### src/rtl/mips_mc_pkg.sv
// Shared multicycle-MIPS definitions: opcodes, memory access kinds, and the
// encoding of the memory access unit's states.
package mips_mc_pkg;

  localparam logic [5:0] OP_RTYPE = 6'b000000;
  localparam logic [5:0] OP_BEQ   = 6'b000100;
  localparam logic [5:0] OP_ADDI  = 6'b001000;
  localparam logic [5:0] OP_LW    = 6'b100011;
  localparam logic [5:0] OP_SW    = 6'b101011;

  typedef enum logic [1:0] {
    ACC_FETCH = 2'd0,
    ACC_LOAD  = 2'd1,
    ACC_STORE = 2'd2
  } acc_kind_t;

  typedef enum logic [1:0] {
    ST_IDLE = 2'd0,
    ST_BUSY = 2'd1,
    ST_DONE = 2'd2
  } mau_state_t;

  function automatic logic [31:0] word_align(input logic [31:0] addr);
    return addr & 32'hFFFF_FFFC;
  endfunction

  function automatic logic is_misaligned(input logic [31:0] addr);
    return addr[1:0] != 2'b00;
  endfunction

endpackage

### src/rtl/mem_watchdog.sv
// Counts consecutive enabled cycles and flags the cycle in which the
// TIMEOUT_MAX-th one occurs.
module mem_watchdog #(
  parameter int TIMEOUT_MAX = 255
) (
  input  logic clk,
  input  logic reset,
  input  logic i_clear,
  input  logic i_enable,
  output logic o_expire
);

  localparam int CW = (TIMEOUT_MAX > 1) ? $clog2(TIMEOUT_MAX) : 1;
  localparam logic [CW-1:0] LAST = CW'(TIMEOUT_MAX - 1);

  logic [CW-1:0] r_count;

  // Cycle counter, held at zero whenever the unit is not waiting on memory
  always_ff @(posedge clk) begin
    if (reset) begin
      r_count <= '0;
    end else if (i_clear || !i_enable) begin
      r_count <= '0;
    end else if (r_count != LAST) begin
      r_count <= r_count + CW'(1);
    end else begin
      r_count <= r_count;
    end
  end

  assign o_expire = i_enable && (r_count == LAST);

endmodule

### src/rtl/mem_access_unit.sv
// Memory access unit for a multicycle MIPS: arbitrates fetch/load/store
// requests onto a single-outstanding request/ack memory bus.
module mem_access_unit
  import mips_mc_pkg::*;
#(
  parameter int TIMEOUT_MAX = 255
) (
  input  logic        clk,
  input  logic        reset,
  input  logic        IRWrite,
  input  logic        rd_en,
  input  logic        MemWrite,
  input  logic        IorD,
  input  logic [31:0] pc,
  input  logic [31:0] alu_out,
  input  logic [31:0] wdata,
  output logic        mem_req,
  output logic        mem_we,
  output logic [31:0] mem_addr,
  output logic [31:0] mem_wdata,
  input  logic        mem_ack,
  input  logic [31:0] mem_rdata,
  output logic [31:0] instr,
  output logic [5:0]  op,
  output logic [31:0] mdr,
  output logic        busy,
  output logic        done,
  output logic        err_timeout,
  output logic        err_align
);

  mau_state_t r_state;
  mau_state_t w_next_state;
  acc_kind_t  r_kind;
  acc_kind_t  w_start_kind;
  acc_kind_t  w_kind_eff;

  logic [31:0] r_mem_addr;
  logic [31:0] r_mem_wdata;
  logic [31:0] r_instr;
  logic [31:0] r_mdr;
  logic        r_mem_req;
  logic        r_mem_we;
  logic        r_busy;
  logic        r_done;
  logic        r_err_timeout;
  logic        r_err_align;

  logic        w_start;
  logic [31:0] w_start_addr;
  logic        w_in_busy;
  logic        w_expire;
  logic        w_ack_hit;
  logic        w_timeout;
  logic        w_load_instr;
  logic        w_load_mdr;
  logic        w_req_next;
  logic        w_we_next;

  mem_watchdog #(
    .TIMEOUT_MAX(TIMEOUT_MAX)
  ) u_watchdog (
    .clk     (clk),
    .reset   (reset),
    .i_clear (w_start),
    .i_enable(w_in_busy),
    .o_expire(w_expire)
  );

  assign w_in_busy    = (r_state == ST_BUSY);
  assign w_start      = (r_state == ST_IDLE) && (MemWrite || IRWrite || rd_en);
  assign w_start_addr = IorD ? alu_out : pc;

  // State register
  always_ff @(posedge clk) begin
    if (reset) begin
      r_state <= ST_IDLE;
    end else begin
      r_state <= w_next_state;
    end
  end

  // Next-state logic; an ack arriving with the watchdog expiry still completes normally
  always_comb begin
    w_next_state = r_state;
    unique case (r_state)
      ST_IDLE: begin
        if (w_start) begin
          w_next_state = ST_BUSY;
        end else begin
          w_next_state = ST_IDLE;
        end
      end
      ST_BUSY: begin
        if (mem_ack || w_expire) begin
          w_next_state = ST_DONE;
        end else begin
          w_next_state = ST_BUSY;
        end
      end
      ST_DONE: w_next_state = ST_IDLE;
      default: w_next_state = ST_IDLE;
    endcase
  end

  // Output decode: next values for the registered bus/status outputs
  always_comb begin
    if (MemWrite) begin
      w_start_kind = ACC_STORE;
    end else if (IRWrite) begin
      w_start_kind = ACC_FETCH;
    end else begin
      w_start_kind = ACC_LOAD;
    end
    w_kind_eff   = w_start ? w_start_kind : r_kind;
    w_ack_hit    = w_in_busy && mem_ack;
    w_timeout    = w_in_busy && !mem_ack && w_expire;
    w_load_instr = w_ack_hit && (r_kind == ACC_FETCH);
    w_load_mdr   = w_ack_hit && (r_kind == ACC_LOAD);
    w_req_next   = (w_next_state == ST_BUSY);
    w_we_next    = w_req_next && (w_kind_eff == ACC_STORE);
  end

  // Datapath and status registers
  always_ff @(posedge clk) begin
    if (reset) begin
      r_kind        <= ACC_FETCH;
      r_mem_addr    <= 32'h0000_0000;
      r_mem_wdata   <= 32'h0000_0000;
      r_instr       <= 32'h0000_0000;
      r_mdr         <= 32'h0000_0000;
      r_mem_req     <= 1'b0;
      r_mem_we      <= 1'b0;
      r_busy        <= 1'b0;
      r_done        <= 1'b0;
      r_err_timeout <= 1'b0;
      r_err_align   <= 1'b0;
    end else begin
      r_mem_req <= w_req_next;
      r_mem_we  <= w_we_next;
      r_busy    <= (w_next_state != ST_IDLE);
      r_done    <= (w_next_state == ST_DONE);
      if (w_start) begin
        r_kind      <= w_start_kind;
        r_mem_addr  <= word_align(w_start_addr);
        r_mem_wdata <= wdata;
      end else begin
        r_kind      <= r_kind;
        r_mem_addr  <= r_mem_addr;
        r_mem_wdata <= r_mem_wdata;
      end
      r_instr       <= w_load_instr ? mem_rdata : r_instr;
      r_mdr         <= w_load_mdr ? mem_rdata : r_mdr;
      r_err_timeout <= r_err_timeout || w_timeout;
      r_err_align   <= r_err_align || (w_start && is_misaligned(w_start_addr));
    end
  end

  assign mem_req     = r_mem_req;
  assign mem_we      = r_mem_we;
  assign mem_addr    = r_mem_addr;
  assign mem_wdata   = r_mem_wdata;
  assign instr       = r_instr;
  assign op          = r_instr[31:26];
  assign mdr         = r_mdr;
  assign busy        = r_busy;
  assign done        = r_done;
  assign err_timeout = r_err_timeout;
  assign err_align   = r_err_align;

endmodule

### config.mk
export PLATFORM = asap7
export DESIGN_NAME = mem_access_unit
export DESIGN_NICKNAME = d
export VERILOG_FILES = /design/src/rtl/mips_mc_pkg.sv /design/src/rtl/mem_watchdog.sv /design/src/rtl/mem_access_unit.sv
export SDC_FILE = /design/constraint.sdc
export NUM_CORES = 1
export LEC_CHECK = 0
export BUFFER_PORTS_ARGS = -buffer_cell BUFx2_ASAP7_75t_R
export CAP_MARGIN = 0
export CORE_MARGIN = 0.5
export CORE_UTILIZATION = 50
export CORNER = TC
export CTS_CLUSTER_SIZE = 40
export DETAILED_ROUTE_END_ITERATION = 6
export PLACE_DENSITY = 0.78
export SYNTH_ARGS = -nofsm -noshare
export SYNTH_HDL_FRONTEND = slang
export SYNTH_HIERARCHICAL = 1
export SYNTH_MINIMUM_KEEP_SIZE = 0
export SYNTH_SLANG_ARGS = --single-unit
### constraint.sdc
# times in ps, capacitances in fF
create_clock -name clk -period 318 [get_ports clk]
set_input_delay 31.8 -clock clk [delete_from_list [all_inputs] [get_ports clk]]
set_output_delay 31.8 -clock clk [all_outputs]
set_load 3 [all_outputs]
==> flow_summary.yaml, run 1 <==
timing:
  fin_crit_ps: 321.9
  tightest_slew_ps: 228.9
  setup_violations: 8
  whs_ps: 4.808
  fin_skew_ps: 5.620
  worst_slack_ps: -3.946
  hold_viol_final: 0
  rsz0062_at_grt: "no"
  min_period_over_period_pct: 101.2
  relSlewSlack_pct: 28.48
  fmax_mhz: 3106
  maxSlewViolCount: 0
synth:
  seq_area_frac_synth_pct: 45.93
  syn_avg_cell_area_sq_um: 0.1281
  yosysUniqueCellTypes: 24
  yosysTopAreaCell: "DFFHQNx1"
  syn-cell-area_sq_um: 90.15
  yosysTopAreaCellShare_pct: 45.93
  synthCells: 704
  synth_adder_area_share_pct: 0
  synth_comb_area_leader: "compound AO/OA/AOI/OAI gates"
  synthSimpleGateAreaFrac_pct: 18.92
  synth_compound_area_share_pct: 20.65
  synth_xor_xnor_area_share_pct: 0.3558
  synth_seq_cells: 142
  synth_area_leaders: "DFFHQNx1 (46%), OA211x2 (17%), NAND2x1 (9.6%)"
  synth.yosys.warnings: 33
cts:
  htree_levels: 4
  cts_tree: "done"
  cts_buffer_depth: 2
  clk_latency_ps: 83
  cts_hold_buf: 120
  cts_setup_buffers: 0
  cts_sinks: 142
  clk_pin_slew_ps: 16
  numCtsBuffers: 17
  clockRootBuffer: "BUFx4"
  cts_resized: 0
power:
  power.density_nw_per_um2: 12230
  leakage_nw: 115.8
  vdd.ir_drop.worst_mv: 4.716
setup_path:
  start_kind: "flop"
  r2r_cells: 4
  worstPathArrival_ps: 397
  criticalPathCategory: "flop to flop"
  critPathRequiredTime_ps: 393
  end_kind: "flop"
  cp_max_fo: 93
floorplan:
  die_area_sq_um: 208.1
  dieHeight_um: 14.43
  ios: 275
  die_x_um: 14.43
  initial_core_util_pct: 51.09
  core_sq_um: 176.5
  rows: 49
cells_and_area:
  final_common_cell: "BUFx2"
  finalNetCount: 1214
  n_antenna_cell: 0
  fin_area_sq_um: 125.1
  layout_common_cells: "BUFx2 (405), DFFHQNx1 (142), INVx1 (139)"
  drive_above_1_share_pct: 59.43
  syn_to_final_growth_pct: 38.78
global_route:
  grt_start_max_net_pins: 94
  first_global_vias: 6944
  grt_pass1_wl_um: 3075
  track_usage_pct: 11.01
  grt-ovfl-total: 0
placement:
  gp_congestion: 0.5761
  placed_cell_area_sq_um: 107.8
  place_ws_ps: 42.63
  port_buffers: 272
  dp_hpwl_um: 1249
route:
  num_vias: 7393
  drc_errors: 0
  viasPerCell: 6.213
  drt_pass1_iterations: 4
  wl_um: 1917
  drt_iter0_drc: 146
  detail-route-antenna-nets: 0
  wl_per_cell_um: 1.611
job:
  cap_violations: 0
min_path:
  min_delay_path_depth: 4
  hp-class: "input pin to flop"
run_status:
  status: "complete, but fails checks"
  violations: "setup timing"
-- synth_stat cells, drive strengths merged --
library cell and count:
AND2 33, AND3 11, AO21 32, BUF 58, DFFHQN 142, INV 143, NAND2 99, NAND3 1
NOR2 2, OA21 3, OA211 130, OAI21 3, OR2 31, OR3 5, OR4 4, OR5 4
TIELO 1, XOR2 2
-- stage by stage --
stage | util (%) | instances | setup TNS [ps] | total power, mW
5_1_grt | 70.90 | 1190 | 0 | 1.566
6_report | 70.90 | 1190 | -25.66 | 1.530
2_1_floorplan | - | 705 | 0 | 0.8270
4_1_cts | 70.40 | 1178 | 0 | 1.530
3_3_place_gp | 61.12 | 1026 | 0 | 0.8972
3_5_place_dp | 61.12 | 1026 | 0 | 0.8985
-- power breakdown --
part	switching, mW	total (mW)	internal, mW
logic	0.145	0.304	0.159
clock network	0.245	0.616	0.371
registers	0.0237	0.609	0.586
total	0.413	1.53	1.12
-- worst max-delay path: stages, from the launching register on --
cell	delay (ps)
DFFHQNx1	90
NAND3x2	27
BUFx24	37
OR2x2	56
OA211x2	37
-- cell type report --
class | count | area [sq um]
timing repair buffer | 413 | 30.76
clock inverter | 10 | 2.449
inverter | 143 | 6.357
clock buffer | 22 | 5.190
fill | 809 | 51.35
sequential | 142 | 41.41
tap | 98 | 2.858
tie | 2 | 0.08748
multi-input combinational | 360 | 36.00
-- worst paths after layout --
kind / from / to / slack [ps]
setup / recovery: r_state[1] / mem_wdata[7] / -4
hold / removal: MemWrite / mem_we / 5
setup reg to reg: r_state[1] / mem_wdata[7] / -4
hold reg to reg: err_timeout / err_timeout / 70
-- per-layer routing --
layer	up-vias	global-route usage [%]	routed length, um
M7	-	0	0
M6	0	0	0
M5	0	3.456	80
M4	124	6.876	279
M3	566	19.51	834
M2	3700	24.72	722
M1	3003	-	-
-- sequential cells by signal (all words and copies together) (netlist names) --
signal,flops
instr,32
mdr,32
mem_wdata,32
mem_addr,30
u_watchdog/r_count,8
r_kind,2
r_state,2
busy,1
err_align,1
err_timeout,1
mem_we,1
-- cells by family after synthesis --
logic type,count (synthesis)
other,1
flip-flops,142
XOR/XNOR,2
AND/OR/NAND/NOR,190
buffers and inverters,201
AO/OA/AOI/OAI,168
Power figures use the tool's default switching activity.
==> inputs of run 2 (changes only) <==
- MAX_ROUTING_LAYER: not set -> M5
==> flow_summary.yaml, run 2 (synthesized netlist as in run 1, its figures left out) <==
power:
  p_switching_uw: 388.1
  sw_frac_of_total_pct: 26.31
  leakage_nw: 114.9
  p_seq_share_pct: 41.4
  p_clk_share_pct: 38.0
  vdd.ir_drop.worst_mv: 3.961
  combPwrFrac_pct: 20.6
  power.density_nw_per_um2: 11950
  p_total_mw: 1.475
  p_int_mw: 1.087
placement:
  port_buffers: 272
  place_ws_ps: 40.19
  placed_cells: 1025
  placed_cell_area_sq_um: 107.9
  dp_hpwl_um: 1255
  gp_congestion: 0.6452
timing:
  maxSlewViolCount: 0
  whs_ps: 3.324
  fmax_mhz: 3196
  tightest_slew_ps: 228.0
  hold_viol_final: 0
  worst_slack_ps: 5.146
  rsz0062_at_grt: "no"
  relSlewSlack_pct: 28.75
  fin_skew_ps: 5.167
  min_period_over_period_pct: 98.38
  fin_crit_ps: 312.9
  setup_violations: 0
  setup_tns_ps: 0
cells_and_area:
  final_common_cell: "BUFx2"
  fin_area_sq_um: 123.4
  final_util_pct: 69.94
  drive_above_1_share_pct: 59.32
  finalNetCount: 1212
  n_antenna_cell: 0
  layout_common_cells: "BUFx2 (403), DFFHQNx1 (142), INVx1 (139)"
  num-fill-cells: 847
  final-instance-count-excl-fill: 1187
  syn_to_final_growth_pct: 36.91
route:
  drt_pass1_iterations: 4
  num_vias: 7316
  drc_errors: 0
  detail-route-antenna-nets: 0
  wl_per_cell_um: 1.622
  wl_um: 1925
  drt_iter0_drc: 215
  viasPerCell: 6.163
setup_path:
  worstReg2RegEnd: "mem_addr[23]"
  reg2reg_from: "r_state[1]"
  critPathRequiredTime_ps: 385
  r2r_cells: 4
  r2r_slack_ps: 5
  cp_max_fo: 93
  worstPathArrival_ps: 380
  criticalPathCategory: "flop to flop"
  worstSetupStartpoint: "r_state[1]"
  end_kind: "flop"
  start_kind: "flop"
global_route:
  grtUsagem2_pct: 25.18
  grt-ovfl-total: 0
  track_usage_pct: 14.24
  grt_start_max_net_pins: 94
  use_m3_pct: 18.99
  top_usage_layer: "M2"
  first_global_vias: 6995
  grt_pass1_wl_um: 3058
  grt_util_m4_pct: 6.403
cts:
  clk_latency_ps: 82
  htree_levels: 4
  cts_setup_buffers: 0
  clk_pin_slew_ps: 15
  clockRootBuffer: "BUFx4"
  cts_resized: 0
  cts_hold_buf: 106
  cts_tree: "done"
  cts_buffer_depth: 2
  numCtsBuffers: 17
  cts_sinks: 142
min_path:
  hp-class: "input pin to flop"
  min_delay_path_depth: 3
  hold-path-endpoint: "mem_wdata[8]"
  hp-start: "wdata[8]"
floorplan:
  core_sq_um: 176.5
  initial_core_util_pct: 51.09
  die_x_um: 14.43
  rows: 49
  ios: 275
  die_area_sq_um: 208.1
  dieHeight_um: 14.43
job:
  cap_violations: 0
run_status:
  status: "finished, final reports clean"
run 2: changes by cell type in the layout (fill, tap and decap cells not counted), sizes merged:
cell	before	now
CKINVDC	6	1
INV	147	150
BUF	435	434
run 2: power by group through the flow:
stage	Sequential [mW]	Combinational (mW)	Clock [mW]
detailed placement	0.626	0.273	0
finish	0.611	0.304	0.560
global route	0.612	0.317	0.582
CTS	0.611	0.296	0.566
global placement	0.626	0.271	0
floorplan	0.623	0.204	0
run 2: how the worst max path moves through the flow:
stage / end / slack [ps] / depth (start not counted)
after floorplan: err_timeout / 50 / 8
after global placement: instr[22] / 45 / 5
after detailed placement: instr[28] / 40 / 5
after CTS: instr[24] / 40 / 5
after global routing: instr[24] / 18 / 5
final: mem_addr[23] / 5 / 4
run 2: worst max-delay path: stages, from the launching register on:
cell	delay [ps]
DFFHQNx1	90
NAND3x2	27
BUFx24	37
NAND2x1	38
OA211x2	34
run 2: cell type report:
cell class | count | area, sq um | area share [%]
timing repair buffer | 411 | 30.78 | 24.94
clock buffer | 23 | 4.972 | 4.028
clock inverter | 8 | 0.9623 | 0.7797
inverter | 143 | 6.357 | 5.151
multi-input combinational | 360 | 36.00 | 29.17
tie | 2 | 0.08748 | 0.07088
sequential | 142 | 41.41 | 33.55
tap | 98 | 2.858 | 2.315
run 2: per-layer routing:
| metal | up-vias | wire length [um] |
|---|---|---|
| M5 | 0 | 88 |
| M6 | 0 | 0 |
| M7 | - | 0 |
| M3 | 531 | 826 |
| M2 | 3668 | 750 |
| M1 | 2998 | - |
| M4 | 119 | 260 |
